[config.mk]
export PLATFORM = asap7
export DESIGN_NAME = instr_fetch
export DESIGN_NICKNAME = d
export VERILOG_FILES = /design/src/rtl/instr_fetch.sv
export SDC_FILE = /design/constraint.sdc
export NUM_CORES = 1
export LEC_CHECK = 0
export ABC_AREA = 1
export BUFFER_PORTS_ARGS = -buffer_cell BUFx2_ASAP7_75t_R
export CELL_PAD_IN_SITES_DETAIL_PLACEMENT = 1
export CELL_PAD_IN_SITES_GLOBAL_PLACEMENT = 2
export CORE_MARGIN = 1
export CORE_UTILIZATION = 46
export CORNER = BC
export DETAILED_ROUTE_END_ITERATION = 8
export GPL_ROUTABILITY_DRIVEN = 1
export GPL_TIMING_DRIVEN = 0
export PLACE_DENSITY_LB_ADDON = 0.1
export SYNTH_ARGS = -nofsm -noshare
export SYNTH_HDL_FRONTEND = slang
export SYNTH_SLANG_ARGS = --single-unit
[constraint.sdc]
# times in ps, capacitances in fF
create_clock -name clk -period 600 [get_ports clk]
set_input_delay 60 -clock clk [delete_from_list [all_inputs] [get_ports clk]]
set_output_delay 60 -clock clk [all_outputs]
set_load 5 [all_outputs]
[src/rtl/instr_fetch.sv]
`default_nettype none
// instr_fetch: IF-stage fetch sequencer with credit-limited requests, in-flight PC tracking,
// an output FIFO toward decode and stale-response dropping after redirects.
module instr_fetch #(
   parameter logic [31:0] RESET_PC = 32'h0000_0000,
   parameter int          DEPTH    = 4
) (
   input  logic        clk,
   input  logic        rst,
   input  logic        redirect_valid,
   input  logic [31:0] redirect_pc,
   output logic        imem_req_valid,
   output logic [31:0] imem_req_addr,
   input  logic        imem_req_ready,
   input  logic        imem_rsp_valid,
   input  logic [31:0] imem_rsp_data,
   output logic        id_valid,
   output logic [31:0] id_pc,
   output logic [31:0] id_instr,
   input  logic        id_ready
);

   localparam int AW = $clog2(DEPTH);
   localparam int CW = AW + 1;

   logic [31:0]   r_fetch_pc;
   logic [CW-1:0] r_inflight;
   logic [CW-1:0] r_drop;
   logic [CW-1:0] r_count;
   logic [31:0]   r_pcq [DEPTH];
   logic [AW-1:0] r_pcq_wr;
   logic [AW-1:0] r_pcq_rd;
   logic [31:0]   r_fifo_pc    [DEPTH];
   logic [31:0]   r_fifo_instr [DEPTH];
   logic [AW-1:0] r_wr;
   logic [AW-1:0] r_rd;

   logic [CW:0]   w_credit_sum;
   logic          w_req_fire;
   logic          w_pop;
   logic          w_dropping;
   logic          w_push;

   // Credit counts both outstanding requests and buffered entries, so a
   // returning response always finds a free FIFO slot.
   assign w_credit_sum   = {1'b0, r_inflight} + {1'b0, r_count};
   assign imem_req_valid = rst & (w_credit_sum < (CW+1)'(DEPTH));
   assign imem_req_addr  = r_fetch_pc;

   assign w_req_fire = imem_req_valid & imem_req_ready;
   assign w_pop      = id_valid & id_ready;
   assign w_dropping = (r_drop != '0);
   assign w_push     = imem_rsp_valid & ~w_dropping & ~redirect_valid;

   assign id_valid = (r_count != '0);
   assign id_pc    = r_fifo_pc[r_rd];
   assign id_instr = r_fifo_instr[r_rd];

   always_ff @(posedge clk or negedge rst) begin
      if (!rst) begin
         r_fetch_pc <= RESET_PC;
         r_inflight <= '0;
         r_drop     <= '0;
         r_pcq_wr   <= '0;
         r_pcq_rd   <= '0;
         for (int i = 0; i < DEPTH; i++) r_pcq[i] <= '0;
      end else begin
         r_inflight <= r_inflight + CW'(w_req_fire) - CW'(imem_rsp_valid);
         if (w_req_fire) begin
            r_pcq[r_pcq_wr] <= r_fetch_pc;
            r_pcq_wr        <= r_pcq_wr + AW'(1);
         end
         if (imem_rsp_valid) r_pcq_rd <= r_pcq_rd + AW'(1);

         if (redirect_valid)
            r_fetch_pc <= redirect_pc;
         else if (w_req_fire)
            r_fetch_pc <= r_fetch_pc + 32'd4;

         // Everything still outstanding after this edge belongs to the old path.
         if (redirect_valid)
            r_drop <= r_inflight + CW'(w_req_fire) - CW'(imem_rsp_valid);
         else if (imem_rsp_valid && w_dropping)
            r_drop <= r_drop - CW'(1);
      end
   end

   always_ff @(posedge clk or negedge rst) begin
      if (!rst) begin
         r_wr    <= '0;
         r_rd    <= '0;
         r_count <= '0;
         for (int i = 0; i < DEPTH; i++) begin
            r_fifo_pc[i]    <= '0;
            r_fifo_instr[i] <= '0;
         end
      end else if (redirect_valid) begin
         r_wr    <= '0;
         r_rd    <= '0;
         r_count <= '0;
      end else begin
         if (w_push) begin
            r_fifo_pc[r_wr]    <= r_pcq[r_pcq_rd];
            r_fifo_instr[r_wr] <= imem_rsp_data;
            r_wr               <= r_wr + AW'(1);
         end
         if (w_pop) r_rd <= r_rd + AW'(1);
         r_count <= r_count + CW'(w_push) - CW'(w_pop);
      end
   end

endmodule
`default_nettype wire

==> flow_summary.toml, run 1 <==
[floorplanning]
die_w_um = 28.3
io_pins = 168
core_um2 = 687
start_util_pct = 46.2
die_y_um = 28.3
core.rowCount = 97
dieArea_um2 = 799

[global_route]
grt_pass1_vias = 21323
grt_usage_pct = 11.7
grt_overflow = 0
grt_pass1_wl_um = 12100
grt_max_degree = 115

[clock_tree]
cts_made_buffers = 24
cts-resized-gates = 0
h-tree-depth = 1
cts_tree = "done"
clockRootBuffer = "BUFx8"
clock-sinks = 433
cts.path.max_buffers = 3
clock_latency_ps = 74
clk_pin_slew_ps = 13

[final_layout]
syn_to_final_growth_pct = 17.0
final_layout_size_suffix_gt1_share_pct = 22.3
nets = 2876
antenna_cells = 0
final_area_um2 = 372
fill_cells = 4760

[critical_path]
critical-path-top-delay-family = "simple AND/OR/NAND/NOR gates"
cp-end-kind = "flop"
worstSetupPathType = "in -> reg"
path_buf_inv = 4
cp_cell_sequence = "BUFx2 > BUFx2 > BUFx8 > BUFx16f > AND3x1 > AND3x1 > XOR2x2 > OR2x2 > FAx1 > XOR2x2 > XNOR2x2 > NOR2x1 > OAI21x1 > OA21x2"
critPathSlowestCell = "AND3x1"
max_stage_delay_ps = 44
cp_max_fo = 101
start_kind = "input port"
crit_arrival_ps = 501
critPathRequiredTime_ps = 655

[drt]
vias = 22228
drc = 0
drtAntennaViolNets = 0
routedWlPerCell_um = 2.57
wl_um = 7880
drt_pass1_iterations = 4
drt_iter0_markers = 376
dr_wl_m3_um = 3950
drt-vias-per-instance = 7.25
dr_wl_m4_um = 706
drt-m2-wl_um = 3090
top_layer_used = "M5"

[status]
outcome = "finished, violations left"
violations = "max-slew violations"

[timing]
worst_slack_ps = 154
hold_viol = 0
worst_hold_slack_ps = 5.70
post-route-min-period_ps = 446
fin_skew_ps = 8.48
slew_viol_final = 12
timing.fmax_mhz = 2240
worstMarginPinSlew_ps = 322
fin_crit_sh_pct = 74.4
slew_headroom_pct = -0.651
rsz0062_at_grt = "no"
finalSetupViolCount = 0

[power]
p_clk_share_pct = 17.3
seq_power_share_pct = 36.4
p_sw_share_pct = 37.8
ir_drop_uv = 3820
power.density_nw_per_um2 = 13100
comb_power_share_pct = 46.3
switching_power_w = 0.00185
power.leakage_nw = 192
internal-power_w = 0.00304

[run]
maxCapViolCount = 0

[yosys]
ys_ff_latch = 433
synth-main-ff-cell = "DFFASRHQNx1"
syn_area_um2 = 318
yosysTopAreaCell = "DFFASRHQNx1"
synthTopCellsByArea = "DFFASRHQNx1 52%, AO21x1 18%, NOR2x1 7.9%, NAND2x1 6.8%, OA21x2 4.4%"
yosysUniqueCellTypes = 34
postSynth.asyncResetShare_pct = 100
avgSynthCellArea_um2 = 0.150
synth_seq_area_share_pct = 51.7
syn_inst = 2119
synth_top_area_share_pct = 51.7
yosys_warnings = 1

[worst_hold_path]
hold_path_class = "in -> reg"

[place]
place_area_um2 = 357
dpl.hpwl_um = 5710
placement.io_buffers = 166
place_ws_ps = 188
globalplace.congestion = 0.557
[registers in the layout, indices dropped and copies added (netlist names), 3 cells and up]
name	flops
imem_req_addr	32
r_count	3
r_drop	3
r_fifo_instr	128
r_fifo_pc	128
r_inflight	3
r_pcq	128
[kinds of logic (layout without fill, tap and decap cells)]
logic type      count (synthesis)  after routing  synth area share [%]
xor+xnor                       24             24                  1.21
fa+ha+maj                       2              2                 0.129
buf+inv                       208            479                  5.01
other cells                     1            433                0.0138
compound gates                851            851                  24.9
simple gates                  600            600                  17.0
flops                         433            433                  51.7
[path summary, 6_finish.rpt]
check	from	to	slack, ps	cells after the start
max in group asynchronous	rst	r_pcq[40]	345	5
hold / removal	imem_rsp_data[26]	r_fifo_instr[58]	6	2
min in group asynchronous	rst	r_fifo_instr[7]	14	3
hold reg to reg	r_pcq[27]	r_pcq[27]	48	2
setup / recovery	rst	r_drop[2]	154	14
setup reg to reg	r_count[1]	r_drop[2]	310	11
[cells in the mapped netlist (2+ instances only)]
cell,n
AO221x1,8
BUFx4f,16
OR3x1,3
OR2x2,2
NAND2x2,6
NOR3x1,2
DFFASRHQNx1,433
NOR2x2,3
INVx1,50
OA21x2,138
BUFx3,23
AOI21x1,6
OR4x1,4
XNOR2x2,3
OAI21x1,28
NAND2x1,246
AOI22x1,18
AND2x2,25
AO21x1,651
NOR2x1,286
NAND3x1,7
INVx2,4
BUFx2,98
FAx1,2
XOR2x2,21
BUFx6f,17
AND3x1,12
[routing by layer]
layer | vias up | GRT usage, %
M2 | 12902 | 29.4
M4 | 117 | 1.93
M7 | - | 0
M6 | 0 | 0
M1 | 8019 | -
M5 | 0 | 1.40
M3 | 1190 | 24.7
[stage by stage]
step | TNS, ps | utilization (%) | total power, W | instances
2_1_floorplan | 0 | - | 0.00360 | 2551
3_3_place_gp | -66139 | 51.7 | 0.00407 | 2960
3_5_place_dp | 0 | 52.0 | 0.00406 | 2964
4_1_cts | 0 | 54.0 | 0.00491 | 3059
5_1_grt | 0 | 54.1 | 0.00504 | 3065
6_report | 0 | 54.1 | 0.00489 | 3065
[layout by cell type (no fill, tap or decap), drive strengths merged]
cell	synthesis	final
XNOR2	3	3
NAND3	8	8
OR4	4	4
AO221	8	8
OR3	3	3
OR2	2	2
NOR3	2	2
CKINVDC	0	1
FA	2	2
NAND2	252	252
NOR2	289	289
XOR2	21	21
AOI21	6	6
AOI211	1	1
AOI22	18	18
OAI21	28	28
AND4	1	1
AO21	651	651
OA21	138	138
INV	54	63
AND3	13	13
AND2	26	26
OAI22	1	1
TIEHI	1	433
BUF	154	415
DFFASRHQN	433	433
[power by group through the flow]
stage	Combinational (W)	Clock, W	Sequential [W]
floorplan	0.00182	0	0.00177
global placement	0.00223	0	0.00184
detailed placement	0.00225	0	0.00180
CTS	0.00227	0.000856	0.00178
global route	0.00236	0.000885	0.00180
finish	0.00226	0.000846	0.00178
[cell type report]
class                      instances  area (µm²)  area share [%]
sequential                       433         164            44.2
multi-input combinational       1477         137            37.0
tie                              433        18.9            5.10
timing repair buffer             227        17.8            4.78
buffer                           154        13.5            3.63
clock buffer                      34        9.35            2.51
tap                              243        7.09            1.91
inverter                          54        2.42           0.651
clock inverter                    10        1.04           0.278
[repair_timing]
action	in CTS	in global routing
hold buffers	51	6
endpoints found under the hold margin	139	10
setup buffers	0	0
Power figures use the tool's default switching activity.
==> inputs of run 2 (changes only) <==
--- a/config.mk
+++ b/config.mk
@@ -10,7 +10,7 @@
 export CELL_PAD_IN_SITES_DETAIL_PLACEMENT = 1
 export CELL_PAD_IN_SITES_GLOBAL_PLACEMENT = 2
 export CORE_MARGIN = 1
-export CORE_UTILIZATION = 46
+export CORE_UTILIZATION = 38
 export CORNER = BC
 export DETAILED_ROUTE_END_ITERATION = 8
 export GPL_ROUTABILITY_DRIVEN = 1
==> constraint.sdc (replaced) <==
# times in ps, capacitances in fF
create_clock -name clk -period 378 [get_ports clk]
set_input_delay 37.8 -clock clk [delete_from_list [all_inputs] [get_ports clk]]
set_output_delay 37.8 -clock clk [all_outputs]
set_load 5 [all_outputs]
==> flow_summary.toml, run 2 (synthesis results as in run 1) <==
[critical_path]
crit_arrival_ps = 292
worstSetupPathType = "reg -> out"
cp_max_fo = 10
critPathRequiredTime_ps = 340
max_stage_delay_ps = 53
path_buf_inv = 4
cp-end-kind = "primary output"
cp_cell_sequence = "INVx1 > BUFx2 > BUFx2 > AO21x1 > AO21x1 > NAND2x1 > BUFx2"
start_kind = "flop"
critPathSlowestCell = "DFFASRHQNx1"
crit_top_cell = "BUFx2"
critical-path-top-delay-family = "buffers and inverters"

[global_route]
grt_usage_pct = 10.5
grt_pass1_vias = 22025
grt_max_degree = 118
grt_pass1_wl_um = 12800
grt_overflow = 0

[clock_tree]
cts_tree = "done"
clk_pin_slew_ps = 15
clock_latency_ps = 76
cts_made_buffers = 25
clock-sinks = 433
clockRootBuffer = "BUFx8"
cts.path.max_buffers = 3
h-tree-depth = 1

[drt]
vias = 23255
wl_um = 8560
drc = 0
drtAntennaViolNets = 0
drt_pass1_iterations = 4
drt_iter0_markers = 430
routedWlPerCell_um = 2.63
drt-vias-per-instance = 7.14

[timing]
worst_hold_slack_ps = 4.30
finalSetupViolCount = 0
post-route-min-period_ps = 330
worstMarginPinSlew_ps = 300
tns_ps = 0
slew_headroom_pct = 6.15
fin_skew_ps = 9.40
rsz0062_at_grt = "no"
hold_viol = 0
slew_viol_final = 0
timing.fmax_mhz = 3030
fin_crit_sh_pct = 87.3

[final_layout]
final-instance-count-excl-fill = 3256
fill_cells = 5430
final_layout_size_suffix_gt1_share_pct = 26.8
reg.largest.list = "r_fifo_instr: 128 flops, r_fifo_pc: 128 flops, r_pcq: 128 flops"
fin_util_pct = 46.7
antenna_cells = 0
final_cell_mix = "651 x AO21x1, 487 x BUFx2, 433 x DFFASRHQNx1, 433 x TIEHIx1, 286 x NOR2x1"
nets = 3044
final_common_cell = "AO21x1"
syn_to_final_growth_pct = 21.4

[power]
power.density_nw_per_um2 = 20400
power.leakage_nw = 201
ir_drop_uv = 6150

[floorplanning]
core_um2 = 825
die_w_um = 30.9
io_pins = 168
core.rowCount = 106
start_util_pct = 38.5
dieArea_um2 = 955
die_y_um = 30.9

[worst_hold_path]
hold_path_class = "in -> reg"

[place]
dp_cells = 2987
placement.io_buffers = 166
dpl.hpwl_um = 5940
globalplace.congestion = 0.554

[run]
maxCapViolCount = 0

[status]
outcome = "completed"
run 2: cell types whose count changed in the layout (fill, tap and decap cells not counted), sizes merged:
cell and change:
BUF +169, CKINVDC -1
run 2: final cells by class:
type | instances | area [µm²] | share of cell area [%]
Sequential cell | 433 | 164 | 42.6
Clock inverter | 9 | 0.802 | 0.208
Tap cell | 266 | 7.76 | 2.01
Buffer | 154 | 13.5 | 3.50
Inverter | 54 | 2.42 | 0.628
Multi-Input combinational cell | 1477 | 138 | 35.7
Clock buffer | 36 | 9.55 | 2.48
Tie cell | 433 | 18.9 | 4.91
Timing Repair Buffer | 394 | 30.7 | 7.96
run 2: worst paths after layout:
check / start / endpoint / slack (ps) / cells after the start
min reg2reg: r_pcq[62] / r_pcq[62] / 47 / 2
max: r_rd[0] / id_instr[26] / 48 / 7
max reg2reg: r_count[1] / r_drop[2] / 106 / 11
min in group asynchronous: rst / imem_req_addr[16] / 20 / 6
min: imem_rsp_data[27] / r_fifo_instr[27] / 4 / 4
max in group asynchronous: rst / r_pcq[123] / 76 / 9
run 2: power by group:
group	internal, W	total, W	switching, W
combinational	0.00174	0.00368	0.00195
sequential	0.00243	0.00282	0.000390
clock	0.000728	0.00137	0.000645
run 2: per-layer routing:
| metal | up-vias | wire length, µm | global-route usage, % |
|---|---|---|---|
| M2 | 13731 | 3600 | 26.8 |
| M4 | 113 | 625 | 1.63 |
| M5 | 0 | 129 | 1.22 |
| M6 | 0 | 0 | 0 |
| M1 | 8355 | - | - |
| M3 | 1056 | 4200 | 21.5 |
| M7 | - | 0 | 0 |
run 2: repair_timing:
item	in CTS	in global routing
setup endpoints to repair	0	1
hold buffers	221	0
endpoints found under the hold margin	274	0
setup buffers	0	1
resized for setup	0	3
run 2: through the flow:
step	cell area, µm²	setup WS (ps)	total power, W
2_1_floorplan	336	109	0.00571
3_3_place_gp	356	-572	0.00649
3_5_place_dp	358	36.1	0.00646
4_1_cts	385	41.4	0.00791
5_1_grt	386	33.9	0.00814
6_report	386	48.1	0.00788
run 2: worst min-delay path: stages:
cell    delay, ps
BUFx2          11
BUFx2          12
BUFx2          15
AO21x1         15
==> inputs of run 3 (changes only) <==
--- a/config.mk
+++ b/config.mk
@@ -7,6 +7,7 @@
 export LEC_CHECK = 0
 export ABC_AREA = 1
 export BUFFER_PORTS_ARGS = -buffer_cell BUFx2_ASAP7_75t_R
+export CAP_MARGIN = 15
 export CELL_PAD_IN_SITES_DETAIL_PLACEMENT = 1
 export CELL_PAD_IN_SITES_GLOBAL_PLACEMENT = 2
 export CORE_MARGIN = 1
@@ -14,7 +15,6 @@
 export CORNER = BC
 export DETAILED_ROUTE_END_ITERATION = 8
 export GPL_ROUTABILITY_DRIVEN = 1
-export GPL_TIMING_DRIVEN = 0
 export PLACE_DENSITY_LB_ADDON = 0.1
 export SYNTH_ARGS = -nofsm -noshare
 export SYNTH_HDL_FRONTEND = slang
==> constraint.sdc (replaced) <==
# times in ps, capacitances in fF
create_clock -name clk -period 378 [get_ports clk]
set_input_delay 18.9 -clock clk [delete_from_list [all_inputs] [get_ports clk]]
set_output_delay 18.9 -clock clk [all_outputs]
set_load 5 [all_outputs]
==> flow_summary.toml, run 3 (synthesis results as in run 1) <==
[status]
outcome = "completed"

[clock_tree]
clockRootBuffer = "BUFx8"
clock_latency_ps = 74
clk_pin_slew_ps = 17
h-tree-depth = 1
cts_made_buffers = 24
cts_tree = "done"
clock-sinks = 433
cts.path.max_buffers = 3

[timing]
hold_viol = 0
tns_ps = 0
fin_crit_sh_pct = 87.8
worst_hold_slack_ps = 0.762
worstMarginPinSlew_ps = 248
post-route-min-period_ps = 332
finalSetupViolCount = 0
worst_slack_ps = 46.2
fin_skew_ps = 8.26
slew_headroom_pct = 22.4
slew_viol_final = 0
rsz0062_at_grt = "no"
timing.fmax_mhz = 3010

[global_route]
grt_usage_pct = 9.63
grt_overflow = 0
grt_max_degree = 97
grt_pass1_vias = 22133
grt_pass1_wl_um = 12100

[drt]
routedWlPerCell_um = 2.40
vias = 22616
drc = 0
drt-vias-per-instance = 7.00
drt_pass1_iterations = 4
drt_iter0_markers = 444
drtAntennaViolNets = 0
wl_um = 7750

[place]
dpl.hpwl_um = 4720
place_ws_ps = 95.5
globalplace.congestion = 0.541
placement.io_buffers = 167

[final_layout]
fin_util_pct = 46.3
regArea_um2 = 164
fill_cells = 5335
syn_to_final_growth_pct = 20.2
antenna_cells = 0
final_common_cell = "AO21x1"
final_layout_size_suffix_gt1_share_pct = 26.3
multi_input_area_um2 = 138
reg.largest.list = "r_fifo_instr: 128 flops, r_fifo_pc: 128 flops, r_pcq: 128 flops"
nets = 3021
final_cell_mix = "651 x AO21x1, 485 x BUFx2, 433 x DFFASRHQNx1, 433 x TIEHIx1, 286 x NOR2x1"

[floorplanning]
die_y_um = 30.9
start_util_pct = 38.5
core_um2 = 825
io_pins = 168
dieArea_um2 = 955
core.rowCount = 106
die_w_um = 30.9

[critical_path]
crit_arrival_ps = 313
max_stage_delay_ps = 46
start_kind = "flop"
critPathRequiredTime_ps = 359
critical-path-top-delay-family = "compound AO/OA/AOI/OAI gates"
path_buf_inv = 2
cp_max_fo = 64
cp-end-kind = "primary output"
cp_cell_sequence = "BUFx3 > AO21x1 > AO21x1 > NAND2x1 > BUFx2"
crit_top_cell = "AO21x1"
worstSetupPathType = "reg -> out"
critPathSlowestCell = "DFFASRHQNx1"

[run]
maxCapViolCount = 0

[power]
ir_drop_uv = 7420
power.leakage_nw = 195
power.density_nw_per_um2 = 20400

[worst_hold_path]
hold_path_class = "in -> async"
[run 3: path summary, 6_finish.rpt]
kind | startpoint | to | slack, ps | cells past startpoint
min reg2reg | r_pcq[26] | r_pcq[26] | 48 | 2
max | r_rd[1] | id_pc[22] | 46 | 5
max reg2reg | r_drop[0] | r_fifo_instr[110] | 84 | 9
max in group asynchronous | rst | r_fifo_instr[103] | 233 | 6
min | rst | imem_req_addr[16] | 0.8 | 4
min in group clk | imem_rsp_data[8] | r_fifo_instr[72] | 5 | 6
[run 3: what timing repair did]
action	CTS	global route
setup endpoints to repair	0	0
hold buffers	316	0
endpoints found under the hold margin	216	0
resized for setup	0	0
setup buffers	0	0
[run 3: layout make-up]
class	instances	area share [%]
inverters	54	0.645
well taps	266	2.03
clock inverters	4	0.0916
tie cells	433	4.96
flip-flops and latches	433	43.0
multi-input cells	1477	36.1
repair buffers	526	10.6
clock buffers	38	2.59
[run 3: layer usage]
metal | track usage (%) | routed length (µm) | vias to the layer above | share of wire [%]
M2 | 24.4 | 3360 | 13299 | 43
M6 | 0 | 0 | 0 | 0
M3 | 19.8 | 3770 | 903 | 49
M7 | 0 | 0 | - | 0
M4 | 1.63 | 503 | 107 | 6.5
M5 | 1.19 | 122 | 0 | 1.6
M1 | - | - | 8307 | -
[run 3: through the flow]
step	cells	power (W)	area, µm²
after floorplan	2551	0.00571	336
after global placement	2872	0.00635	348
after detailed placement	2872	0.00637	348
after CTS	3230	0.00785	382
after global routing	3231	0.00809	382
final	3231	0.00780	382
[run 3: report_power, final]
part / switching, W / leakage, nW / internal (W)
registers: 0.000391 / 54.3 / 0.00243
logic: 0.00188 / 130 / 0.00174
clock network: 0.000619 / 10.0 / 0.000740
[run 3: worst min-delay path, cell delays in order]
cell	delay, ps
BUFx2	10
BUFx2	12
BUFx8	18
BUFx2	49
